==> src/rtl/uss_pkg.sv <==
// Shared constants and FSM state type for the USS scan controller.
package uss_pkg;

  localparam int IMG_DIM = 8;
  localparam int PIX_W   = 3;
  localparam int COORD_W = 3;
  localparam int ADDR_W  = 6;

  typedef enum logic [1:0] {
    IDLE = 2'd0,
    LOAD = 2'd1,
    SCAN = 2'd2
  } state_e;

endpackage

==> src/rtl/uss_img_buf.sv <==
// 64-entry frame buffer: one synchronous write port, one registered read port.
module uss_img_buf
  import uss_pkg::*;
#(
  parameter int DATA_W = 3
) (
  input  logic              clk,
  input  logic              rst,
  input  logic              we,
  input  logic [ADDR_W-1:0] waddr,
  input  logic [DATA_W-1:0] wdata,
  input  logic              re,
  input  logic [ADDR_W-1:0] raddr,
  output logic [DATA_W-1:0] rdata
);

  logic [DATA_W-1:0] mem_q [2**ADDR_W];
  logic [DATA_W-1:0] rdata_q;

  // Storage cells carry no reset; only the read register is cleared.
  always_ff @(posedge clk) begin
    if (we) begin
      mem_q[waddr] <= wdata;
    end
  end

  always_ff @(posedge clk or posedge rst) begin
    if (rst) begin
      rdata_q <= '0;
    end else if (re) begin
      rdata_q <= mem_q[raddr];
    end
  end

  assign rdata = rdata_q;

endmodule

==> src/rtl/uss_scan_ctrl.sv <==
// Loads one raster frame, then sweeps every centre position to USS with hold backpressure.
module uss_scan_ctrl #(
  parameter int IMG_DIM = uss_pkg::IMG_DIM,
  parameter int PIX_W   = uss_pkg::PIX_W
) (
  input  logic             clk,
  input  logic             rst,
  input  logic             in_valid,
  input  logic [PIX_W-1:0] pix_in,
  input  logic             hold,
  output logic             in_ready,
  output logic             out_valid,
  output logic [PIX_W-1:0] X_in,
  output logic [2:0]       X_c,
  output logic [2:0]       Y_c,
  output logic             done
);
  import uss_pkg::*;

  localparam logic [ADDR_W-1:0] LAST_ADDR = ADDR_W'(IMG_DIM * IMG_DIM - 1);

  state_e             state_q;
  logic [ADDR_W-1:0]  wr_cnt_q;
  logic [ADDR_W-1:0]  rd_cnt_q;
  logic               in_ready_q;
  logic               out_valid_q;
  logic               done_q;
  logic [COORD_W-1:0] xc_q;
  logic [COORD_W-1:0] yc_q;

  logic               wr_en;
  logic [ADDR_W-1:0]  wr_addr;
  logic               rd_en;

  // wr_cnt wraps to 0 after the last pixel, but IDLE pins the address anyway.
  assign wr_en   = in_valid && (state_q != SCAN);
  assign wr_addr = (state_q == IDLE) ? '0 : wr_cnt_q;
  assign rd_en   = (state_q == SCAN) && !hold;

  uss_img_buf #(
    .DATA_W (PIX_W)
  ) u_buf (
    .clk   (clk),
    .rst   (rst),
    .we    (wr_en),
    .waddr (wr_addr),
    .wdata (pix_in),
    .re    (rd_en),
    .raddr (rd_cnt_q),
    .rdata (X_in)
  );

  always_ff @(posedge clk or posedge rst) begin
    if (rst) begin
      state_q     <= IDLE;
      wr_cnt_q    <= '0;
      rd_cnt_q    <= '0;
      in_ready_q  <= 1'b1;
      out_valid_q <= 1'b0;
      done_q      <= 1'b0;
      xc_q        <= '0;
      yc_q        <= '0;
    end else begin
      out_valid_q <= 1'b0;
      done_q      <= 1'b0;
      unique case (state_q)
        IDLE: begin
          if (in_valid) begin
            wr_cnt_q <= ADDR_W'(1);
            state_q  <= LOAD;
          end
        end
        LOAD: begin
          if (in_valid) begin
            wr_cnt_q <= wr_cnt_q + ADDR_W'(1);
            if (wr_cnt_q == LAST_ADDR) begin
              state_q    <= SCAN;
              rd_cnt_q   <= '0;
              in_ready_q <= 1'b0;
            end
          end
        end
        SCAN: begin
          // Under hold the coordinate registers simply keep their last value.
          if (!hold) begin
            xc_q        <= rd_cnt_q[COORD_W-1:0];
            yc_q        <= rd_cnt_q[ADDR_W-1:COORD_W];
            out_valid_q <= 1'b1;
            rd_cnt_q    <= rd_cnt_q + ADDR_W'(1);
            if (rd_cnt_q == LAST_ADDR) begin
              done_q     <= 1'b1;
              state_q    <= IDLE;
              in_ready_q <= 1'b1;
            end
          end
        end
        default: state_q <= IDLE;
      endcase
    end
  end

  assign in_ready  = in_ready_q;
  assign out_valid = out_valid_q;
  assign done      = done_q;
  assign X_c       = xc_q;
  assign Y_c       = yc_q;

endmodule

==> config.mk <==
export PLATFORM = ihp-sg13g2
export DESIGN_NAME = uss_scan_ctrl
export DESIGN_NICKNAME = d
export VERILOG_FILES = /design/src/rtl/uss_pkg.sv /design/src/rtl/uss_img_buf.sv /design/src/rtl/uss_scan_ctrl.sv
export SDC_FILE = /design/constraint.sdc
export NUM_CORES = 1
export LEC_CHECK = 0
export BUFFER_PORTS_ARGS = -buffer_cell sg13g2_buf_1
export CORE_MARGIN = 18
export CORE_UTILIZATION = 43
export CTS_CLUSTER_SIZE = 5
export DETAILED_ROUTE_END_ITERATION = 10
export PLACE_DENSITY = 0.71
export SYNTH_ARGS = -nofsm -noshare
export SYNTH_HDL_FRONTEND = slang
export SYNTH_SLANG_ARGS = --single-unit
export TNS_END_PERCENT = 5
==> constraint.sdc <==
create_clock -name clk -period 1.7 [get_ports clk]
set_clock_uncertainty 0.2 [all_clocks]
set_input_delay 0.255 -clock clk [delete_from_list [all_inputs] [get_ports clk]]
set_output_delay 0.255 -clock clk [all_outputs]
set_load 0.05 [all_outputs]
==> out/metrics.cfg, run 1 <==
[pwr]
pwr-share-clk = 0.322
peakVddDrop_mv = 19.7
power_switching_mw = 3.71
cellPowerDensity_mw_per_mm2 = 831
p_comb_frac = 0.159
seqPwrFrac = 0.519
swShare = 0.191
p_leak_nw = 1450
internal_power_mw = 15.7

[global_route]
antenna_found_initial = 0
grt_usage = 0.0733
grt-ovfl-total = 0
grt_max_degree = 9
grt_pass1_wl_um = 51200
grt_pass1_vias = 7112

[detailed_routing]
totalWireLength_um = 33600
drt-initial-drc-count = 299
ant_nets = 0
dr_total_vias = 6507
drt_pass1_iterations = 4
wire_per_inst_um = 31.2
via_per_inst = 6.05
drc_errors = 0

[worst_setup_path]
reg2regPathDepth = 6
cp_max_fo = 8
worst_setup_path_start_kind = flop
arrival_ps = 1700
critPathCaptureType = flop
cp.required_ps = 1690
worstSetupPathType = reg2reg

[final_layout]
regArea_mm2 = 0.0107
drive_above_1_share = 0.112
area_growth_pct = 21.9
nFillCells = 2271
multi_input_area_mm2 = 0.00776
nets = 1079
n_antenna_cell = 0
finalCoreUtilization = 0.534

[clock_tree]
cts_made_buffers = 53
cts_max_path_buffers = 3
clock-sinks = 218
cts_tree = built
clkSlewWorstSetupHoldPaths_ps = 20
insertion_delay_ps = 310
htree_levels = 3
root_buffer = buf_8

[die]
core-area_mm2 = 0.0438
die_h_um = 247
start_util = 0.438
fp.dieW_um = 247
rows = 55
n_tap_cell = 0
boundaryPins = 19
dieArea_mm2 = 0.0611

[run]
drv_cap = 0

[min_path]
min_path_type = in2async

[yosys]
syn_area_mm2 = 0.0192
synth_seq_cells = 218
synth_top_flop_cell = dfrbpq_1
synth_cell_types = 38
synth_area_leader_cell = dfrbpq_1
postSynthAreaPerCell_um2 = 24.8
seq_area_frac_synth = 0.556
synthTopCellsByCount = mux2_1, dfrbpq_1, mux4_1
synthTopCellsByArea = dfrbpq_1, mux2_1, mux4_1
syn_inst = 774
ys.warnings.count = 1
synth_top_area_frac = 0.556
synth.most_common_cell = mux2_1

[placement]
port_buffers = 18
dp_hpwl_um = 25100
place_congestion = 0.465
dpl_worst_slack_ps = 27.8

[sta]
finalSetupViolations = 4
relSlewSlack = 0.854
drv_fanout = 0
drv_slew = 0
fin_crit_ps = 1710
finalHoldViolations = 0
post-route-period-util = 1.00
tightest_slew_ps = 365
layout_setup_ws_ps = -8.09
grt_setup_unrepaired = true
fmax_mhz = 585

[status]
outcome = finished with violations
violations = setup timing

## timing repair
item | 4_1_cts | 5_1_grt
endpoints found under the setup margin | 0 | 38
hold buffers | 0 | 0
setup buffers | 0 | 0
gates resized for setup | 0 | 2
## metrics by stage
step | cell area, um^2 | total power, mW | hold WS, ps | setup TNS (ps) | std cells
after floorplan | 20600 | 12.4 | 70.0 | 0 | 965
final | 23400 | 19.4 | 60.0 | -20.1 | 1075
after global routing | 23400 | 20.1 | 51.1 | -1380 | 1075
after CTS | 23400 | 19.5 | 51.9 | 0 | 1075
after global placement | 21000 | 13.2 | 73.3 | 0 | 1017
after detailed placement | 21000 | 13.2 | 83.0 | 0 | 1017
## final cells by class
class                           instances  share of cell area
Sequential cell                       218               0.456
Multi-Input combinational cell        476               0.331
Clock buffer                           57               0.102
Tie cell                              192              0.0595
Timing Repair Buffer                  114              0.0461
Inverter                               17             0.00426
Clock inverter                          1            0.000310
## placed cells by master (no fill, tap or decap)
master / instances
mux2_1: 224
dfrbpq_1: 218
tiehi: 192
buf_1: 78
buf_16: 48
mux4_1: 46
nand2_1: 44
nor2_1: 40
buf_8: 20
buf_2: 20
o21ai_1: 19
nor3_1: 15
nand2b_1: 14
inv_1: 13
nand3_1: 13
a21oi_1: 9
nand4_1: 7
mux2_2: 6
inv_2: 5
buf_4: 5
a21o_1: 4
and2_1: 3
a22oi_1: 3
nand2_2: 3
nor2_2: 3
nor4_2: 3
nand2b_2: 2
or2_1: 2
and4_1: 2
nor4_1: 2
nor3_2: 2
nand3b_1: 2
xnor2_1: 2
nor2b_2: 2
or3_1: 1
or4_1: 1
nor2b_1: 1
or2_2: 1
## worst paths after layout
check	end	from	slack, ps
worst max-delay path	u_buf.mem_q[32][1]	state_q[0]	-8
worst min-delay path	rd_cnt_q[3]	rst	60
worst max register to register	u_buf.mem_q[32][1]	state_q[0]	-8
worst min register to register	X_c[1]	X_c[1]	90
max in group asynchronous	wr_cnt_q[1]	rst	910
min in group clk	wr_cnt_q[3]	in_valid	90
## state kept, by name, summed over array words and instances (netlist names), 2 cells and up
name and flops:
Y_c 3, rd_cnt_q 6, u_buf.rdata 3, u_buf.mem_q 192
state_q 2, wr_cnt_q 6, X_c 3
## power by group through the flow
stage                     registers [mW]  clock network (mW)  logic, mW
after floorplan                     9.87                   0       2.56
after global placement              10.1                   0       3.03
after detailed placement            10.2                   0       3.07
after CTS                           10.1                6.30       3.10
after global routing                10.2                6.51       3.34
final                               10.1                6.25       3.10
## cells by family after synthesis
group / synth area share
buffers and inverters: 0.0395
muxes: 0.309
other: 0.000378
DFF: 0.556
xor gates and xnor gates: 0.00151
and+or+nand+nor: 0.0753
AOI/OAI and AO/OA: 0.0176
## metal layers
| layer | track usage | vias to the layer above | wire [um] |
|---|---|---|---|
| Metal2 | 0.172 | 2982 | 17000 |
| Metal4 | 0.00121 | 0 | 735 |
| Metal3 | 0.125 | 93 | 15900 |
| Metal5 | 0 | - | 0 |
| Metal1 | - | 3432 | - |
## worst max-delay path, cell delays in order, from the launching register on
cell and delay, ps:
dfrbpq_1 230, nor2_2 170, buf_1 160, a21oi_1 60, nor2_2 310, nand2_1 270, mux2_1 190
(Power assumes the default switching activity.)
==> run 2, diff against run 1 <==
--- a/config.mk
+++ b/config.mk
@@ -13,5 +13,6 @@
 export PLACE_DENSITY = 0.71
 export SYNTH_ARGS = -nofsm -noshare
 export SYNTH_HDL_FRONTEND = slang
+export SYNTH_HIERARCHICAL = 1
 export SYNTH_SLANG_ARGS = --single-unit
 export TNS_END_PERCENT = 5
==> out/metrics.cfg, run 2 <==
[die]
start_util = 0.433  ; -0.00505
core-area_mm2 = 0.0449  ; +2.5%
boundaryPins = 19  ; unchanged
dieArea_mm2 = 0.0618  ; +1.1%
fp.dieW_um = 249  ; +0.57%
die_h_um = 249  ; +0.57%
rows = 56  ; +1.8%
n_tap_cell = 0  ; unchanged

[final_layout]
layout_common_cells = dfrbpq_1, mux2_1, tiehi, buf_1, buf_16
regMostFlops = u_buf/mem_q
final_common_cell = dfrbpq_1
nets = 1116  ; +3.4%
area_growth_pct = 22.6
top_regs = u_buf/mem_q x192, rd_cnt_q x6, wr_cnt_q x6
drive_above_1_share = 0.153  ; +0.0412
n_antenna_cell = 0  ; unchanged
largest_reg_flops = 192  ; unchanged
final_area_mm2 = 0.0238  ; +1.9%

[placement]
place_congestion = 0.443  ; -4.7%
dpl_worst_slack_ps = -132  ; -160 ps
dp_hpwl_um = 24500  ; -2.2%
placed_area_mm2 = 0.0211  ; +0.60%
port_buffers = 18  ; unchanged

[sta]
whs_ps = 47.5  ; -12.5 ps
post-route-period-util = 0.954  ; -0.0506
tightest_slew_ps = 305  ; -60.1 ps
drv_fanout = 0  ; unchanged
relSlewSlack = 0.878  ; +0.0240
drv_slew = 0  ; unchanged
finalHoldViolations = 0  ; unchanged
finalSetupViolations = 0  ; -4
layout_setup_ws_ps = 77.9  ; +86.0 ps
fmax_mhz = 616  ; +5.3%
grt_setup_unrepaired = true
fin_crit_ps = 1620  ; -86.0 ps

[worst_setup_path]
path_cells = nor2_2, nor2_1, buf_1, nand4_1, buf_4, nor2_1, mux2_1
cp_max_fo = 8  ; unchanged
critPathCaptureType = flop
worstSetupPathType = reg2reg
arrival_ps = 1610  ; -90 ps
cp_slowest_stage_delay_ps = 230  ; -80 ps
crit_top_cell = nor2_1
worst_setup_path_start_kind = flop
cp.required_ps = 1690  ; about the same
slowest_stage = dfrbpq_1

[pwr]
peakVddDrop_mv = 15.7  ; -20%
swShare = 0.192  ; +0.000738
power_switching_mw = 3.70  ; -0.33%
p_total_mw = 19.3  ; -0.71%
seqPwrFrac = 0.517  ; -0.002
p_comb_frac = 0.157  ; -0.002
p_leak_nw = 1490  ; +2.9%
internal_power_mw = 15.6  ; -0.80%
pwr-share-clk = 0.325  ; +0.003
cellPowerDensity_mw_per_mm2 = 810  ; -2.5%

[clock_tree]
cts_tree = built
cts_max_path_buffers = 3  ; unchanged
insertion_delay_ps = 310  ; about the same
cts_made_buffers = 53  ; unchanged
clkSlewWorstSetupHoldPaths_ps = 20  ; about the same
htree_levels = 3  ; unchanged
clock-sinks = 218  ; unchanged
root_buffer = buf_8

[detailed_routing]
drc_errors = 0  ; unchanged
dr_total_vias = 6623  ; +1.8%
totalWireLength_um = 33500  ; -0.15%
drt_pass1_iterations = 4  ; unchanged
ant_nets = 0  ; unchanged
via_per_inst = 5.96  ; -1.6%
drt-initial-drc-count = 261  ; -13%
wire_per_inst_um = 30.2  ; -3.5%

[yosys]
synth_top_area_frac = 0.549  ; -0.00732
synth_area_leader_cell = dfrbpq_1
ys.warnings.count = 4  ; +3
synthTopCellsByArea = dfrbpq_1, mux2_1, mux4_1
synthTopCellsByCount = dfrbpq_1, mux2_1, nor2_1
syn_area_mm2 = 0.0195  ; +1.3%
postSynthAreaPerCell_um2 = 24.8  ; about the same
synth_cell_types = 36  ; -5.3%
synth.most_common_cell = dfrbpq_1
syn_inst = 784  ; +1.3%
synth_seq_cells = 218  ; unchanged
synth_top_flop_cell = dfrbpq_1
seq_area_frac_synth = 0.549  ; -0.00732

[global_route]
grt_pass1_vias = 7253  ; +2.0%
grt_max_degree = 9  ; unchanged
grt_pass1_wl_um = 51600  ; +0.69%
antenna_found_initial = 0  ; unchanged
grt_usage = 0.0728  ; -0.000529
grt-ovfl-total = 0  ; unchanged

[min_path]
min_path_type = in2reg

[status]
outcome = finished clean

[run]
drv_cap = 0  ; unchanged

run 2: changes by cell type in the layout (fill, tap and decap cells not counted), moves of 5 or more:
cell,delta
mux2_1,-14
nor2_2,+34
nor2_1,-13
nand2_1,-27
buf_1,+12
nor2b_1,+14
nand2b_2,+7
o21ai_1,+8
buf_4,+5
run 2: per-layer routing:
metal,track usage,vias up,wire length [um]
Metal4,0,0,449
Metal3,0.122,60,15300
Metal5,0,-,0
Metal1,-,3515,-
Metal2,0.175,3048,17800
run 2: cells by family after synthesis:
family	count (synthesis)	share of synthesized area
multiplexers	259	0.290
flip-flops	218	0.549
AND/OR/NAND/NOR	188	0.0878
buffers and inverters	73	0.0503
AO/OA/AOI/OAI	45	0.0225
other	1	0.000373
run 2: metrics by stage:
| stage | util | std cells | setup TNS (ps) |
|---|---|---|---|
| final | 0.531 | 1112 | 0 |
| after global routing | 0.531 | 1112 | -625 |
| after global placement | 0.470 | 1044 | -1110 |
| after detailed placement | 0.470 | 1044 | -3770 |
| after floorplan | - | 975 | 0 |
| after CTS | 0.526 | 1106 | -175 |
run 2: final timing paths:
path | startpoint | slack (ps) | endpoint | cells after the start
setup / recovery | state_q[1] | 80 | u_buf/mem_q[15][1] | 7
setup reg to reg | state_q[1] | 80 | u_buf/mem_q[15][1] | 7
hold reg to reg | X_c[0] | 100 | X_c[0] | 2
max in group asynchronous | rst | 870 | state_q[0] | 3
hold / removal | in_valid | 50 | state_q[0] | 4
min in group asynchronous | rst | 70 | u_buf/rdata[1] | 2
run 2: power by group through the flow:
stage | logic [mW] | registers [mW] | clock network [mW]
2_1_floorplan | 2.35 | 9.82 | 0
3_3_place_gp | 2.82 | 10.0 | 0
3_5_place_dp | 2.85 | 10.1 | 0
4_1_cts | 2.92 | 10.0 | 6.33
5_1_grt | 3.29 | 10.1 | 6.54
6_report | 3.04 | 9.99 | 6.28
run 2: timing repair:
item	in CTS	in global routing
setup buffers	3	6
hold endpoints to repair	1	0
setup endpoints to repair	113	166
pin swaps	2	4
resized for setup	16	34
hold buffers	1	0
run 2: layout make-up:
| class | count | area (um^2) |
|---|---|---|
| Clock buffer | 57 | 2390 |
| Clock inverter | 1 | 7.26 |
| Fill cell | 2351 | 21100 |
| Inverter | 14 | 78.0 |
| Multi-Input combinational cell | 492 | 7930 |
| Sequential cell | 218 | 10700 |
| Tie cell | 192 | 1390 |
| Timing Repair Buffer | 138 | 1370 |
run 2: worst max-delay path: cells and delay by family (launching register included):
kind / cells / cell delay, ps
and+or+nand+nor: 4 / 560
buffers and inverters: 2 / 300
DFF: 1 / 230
muxes: 1 / 210
==> run 3, diff against run 2 <==
--- a/config.mk
+++ b/config.mk
@@ -6,6 +6,7 @@
 export NUM_CORES = 1
 export LEC_CHECK = 0
 export BUFFER_PORTS_ARGS = -buffer_cell sg13g2_buf_1
+export CORE_ASPECT_RATIO = 1.5
 export CORE_MARGIN = 18
 export CORE_UTILIZATION = 43
 export CTS_CLUSTER_SIZE = 5
==> out/metrics.cfg, run 3 (synthesis gave the netlist of run 2 again) <==
[status]
outcome = finished clean

[placement]
port_buffers = 18  ; unchanged
place_congestion = 0.450  ; +1.4%
dpl.cell_count = 1082  ; +3.6%
dp_hpwl_um = 26800  ; +9.4%

[final_layout]
drive_above_1_share = 0.119  ; -0.0339
layout_common_cells = dfrbpq_1, mux2_1, tiehi, buf_1, nor2_1
largest_reg_flops = 192  ; unchanged
nFillCells = 2287  ; -2.7%
top_regs = u_buf/mem_q x192, rd_cnt_q x6, wr_cnt_q x6
nets = 1147  ; +2.8%
regMostFlops = u_buf/mem_q
fin_cells = 1143  ; +2.8%
final_common_cell = dfrbpq_1
n_antenna_cell = 0  ; unchanged
area_growth_pct = 22.7  ; about the same

[pwr]
peakVddDrop_mv = 11.7  ; -25%
p_leak_nw = 1470  ; -1.4%
cellPowerDensity_mw_per_mm2 = 809  ; about the same

[detailed_routing]
via_per_inst = 6.14  ; +3.0%
drt_pass1_iterations = 4  ; unchanged
drc_errors = 0  ; unchanged
dr_total_vias = 7014  ; +5.9%
drt-initial-drc-count = 391  ; +50%
metal2Wirelength_um = 20200  ; +14%
totalWireLength_um = 35500  ; +5.7%
routed-wl-metal4_um = 1850  ; +310%
ant_nets = 0  ; unchanged
dr_wl_metal3_um = 13400  ; -13%
wire_per_inst_um = 31.0  ; +2.9%

[worst_setup_path]
slowest_stage = dfrbpq_1
r2r_slack_ps = 9  ; -70 ps
cp_slowest_stage_delay_ps = 230  ; about the same
worstSetupPathType = reg2reg
critPathTopFamily = buffers and inverters
path_buf_inv = 3  ; +1
path_cells = nor2b_1, buf_1, nand3b_1, buf_1, nor2_1, buf_1, mux2_1
crit_top_cell = buf_1
critPathCaptureType = flop
cp.required_ps = 1680  ; about the same
cp_max_fo = 8  ; unchanged
worst_setup_path_start_kind = flop
arrival_ps = 1670  ; +60 ps

[sta]
finalHoldViolations = 0  ; unchanged
finalSetupViolations = 0  ; unchanged
post-route-period-util = 0.995  ; +0.0406
whs_ps = 54.2  ; +6.72 ps
fin_crit_ps = 1690  ; +69.1 ps
grt_setup_unrepaired = true
drv_fanout = 0  ; unchanged
fmax_mhz = 591  ; -4.1%
relSlewSlack = 0.880  ; +0.00179
drv_slew = 0  ; unchanged
tightest_slew_ps = 301  ; -4.48 ps

[die]
dieArea_mm2 = 0.0622  ; +0.51%
boundaryPins = 19  ; unchanged
rows = 68  ; +21%
die_h_um = 296  ; +19%
n_tap_cell = 0  ; unchanged
start_util = 0.437  ; +0.00360
fp.dieW_um = 210  ; -16%
core-area_mm2 = 0.0445  ; -0.82%

[global_route]
grt-ovfl-total = 0  ; unchanged
grt_max_degree = 9  ; unchanged
grt_pass1_vias = 7195  ; -0.80%
grt_usage = 0.0760  ; +0.00317
antenna_found_initial = 0  ; unchanged
grt_pass1_wl_um = 53500  ; +3.7%

[clock_tree]
cts_max_path_buffers = 3  ; unchanged
cts_tree = built
root_buffer = buf_8
htree_levels = 3  ; unchanged
cts_made_buffers = 53  ; unchanged
insertion_delay_ps = 310  ; about the same
clock-sinks = 218  ; unchanged
clkSlewWorstSetupHoldPaths_ps = 20  ; about the same

[min_path]
min_path_type = in2reg

[run]
drv_cap = 0  ; unchanged

-- run 3: cell count changes in the layout (fill, tap and decap cells not counted), sizes merged --
cell / previous run / this run
buf: 194 / 224
dlygate4sd3: 1 / 2
-- run 3: per-layer routing --
| metal | vias to the layer above | part of all wire | global-route usage |
|---|---|---|---|
| Metal5 | - | 0 | 0 |
| Metal4 | 0 | 0.052 | 0.00162 |
| Metal3 | 187 | 0.38 | 0.101 |
| Metal2 | 3231 | 0.57 | 0.215 |
| Metal1 | 3596 | - | - |
-- run 3: path summary, 6_finish.rpt --
kind | from | cells past startpoint | endpoint
hold / removal | in_valid | 4 | state_q[0]
min in group asynchronous | rst | 2 | u_buf/rdata[2]
max in group asynchronous | rst | 3 | out_valid
hold reg to reg | X_c[0] | 2 | X_c[0]
setup / recovery | wr_cnt_q[5] | 7 | u_buf/mem_q[54][2]
setup reg to reg | wr_cnt_q[5] | 7 | u_buf/mem_q[54][2]
-- run 3: worst reg2reg max path: stages (launching register included) --
cell and delay (ps):
dfrbpq_1 230, nor2b_1 230, buf_1 180, nand3b_1 110, buf_1 180, nor2_1 90, buf_1 160, mux2_1 190
-- run 3: layout make-up --
cell class / count / area (um^2) / area share
Clock buffer: 57 / 2390 / 0.100
Timing Repair Buffer: 169 / 1500 / 0.0627
Sequential cell: 218 / 10700 / 0.448
Clock inverter: 1 / 7.26 / 0.000304
Multi-Input combinational cell: 492 / 7810 / 0.327
Tie cell: 192 / 1390 / 0.0584
Inverter: 14 / 78.0 / 0.00327
-- run 3: metrics by stage --
step / util / power, mW / TNS, ps / worst slack (ps) / cell area [um^2]
2_1_floorplan: - / 12.2 / 0 / 181 / 20800
4_1_cts: 0.535 / 19.3 / 0 / 4.90 / 23800
3_5_place_dp: 0.480 / 13.0 / -257 / -36.1 / 21400
5_1_grt: 0.536 / 19.9 / -1240 / -82.0 / 23900
6_report: 0.536 / 19.3 / 0 / 8.81 / 23900
3_3_place_gp: 0.480 / 12.9 / -56.3 / -12.2 / 21400
-- run 3: what timing repair did --
item,in CTS,in global routing
endpoints found under the hold margin,3,0
setup buffers,0,1
endpoints found under the setup margin,23,91
gates resized for setup,3,7
hold buffers,2,0
-- run 3: report_power, final --
group          internal [mW]  switching, mW
Combinational           1.74           1.27
Clock                   4.46           1.81
Sequential              9.39          0.645
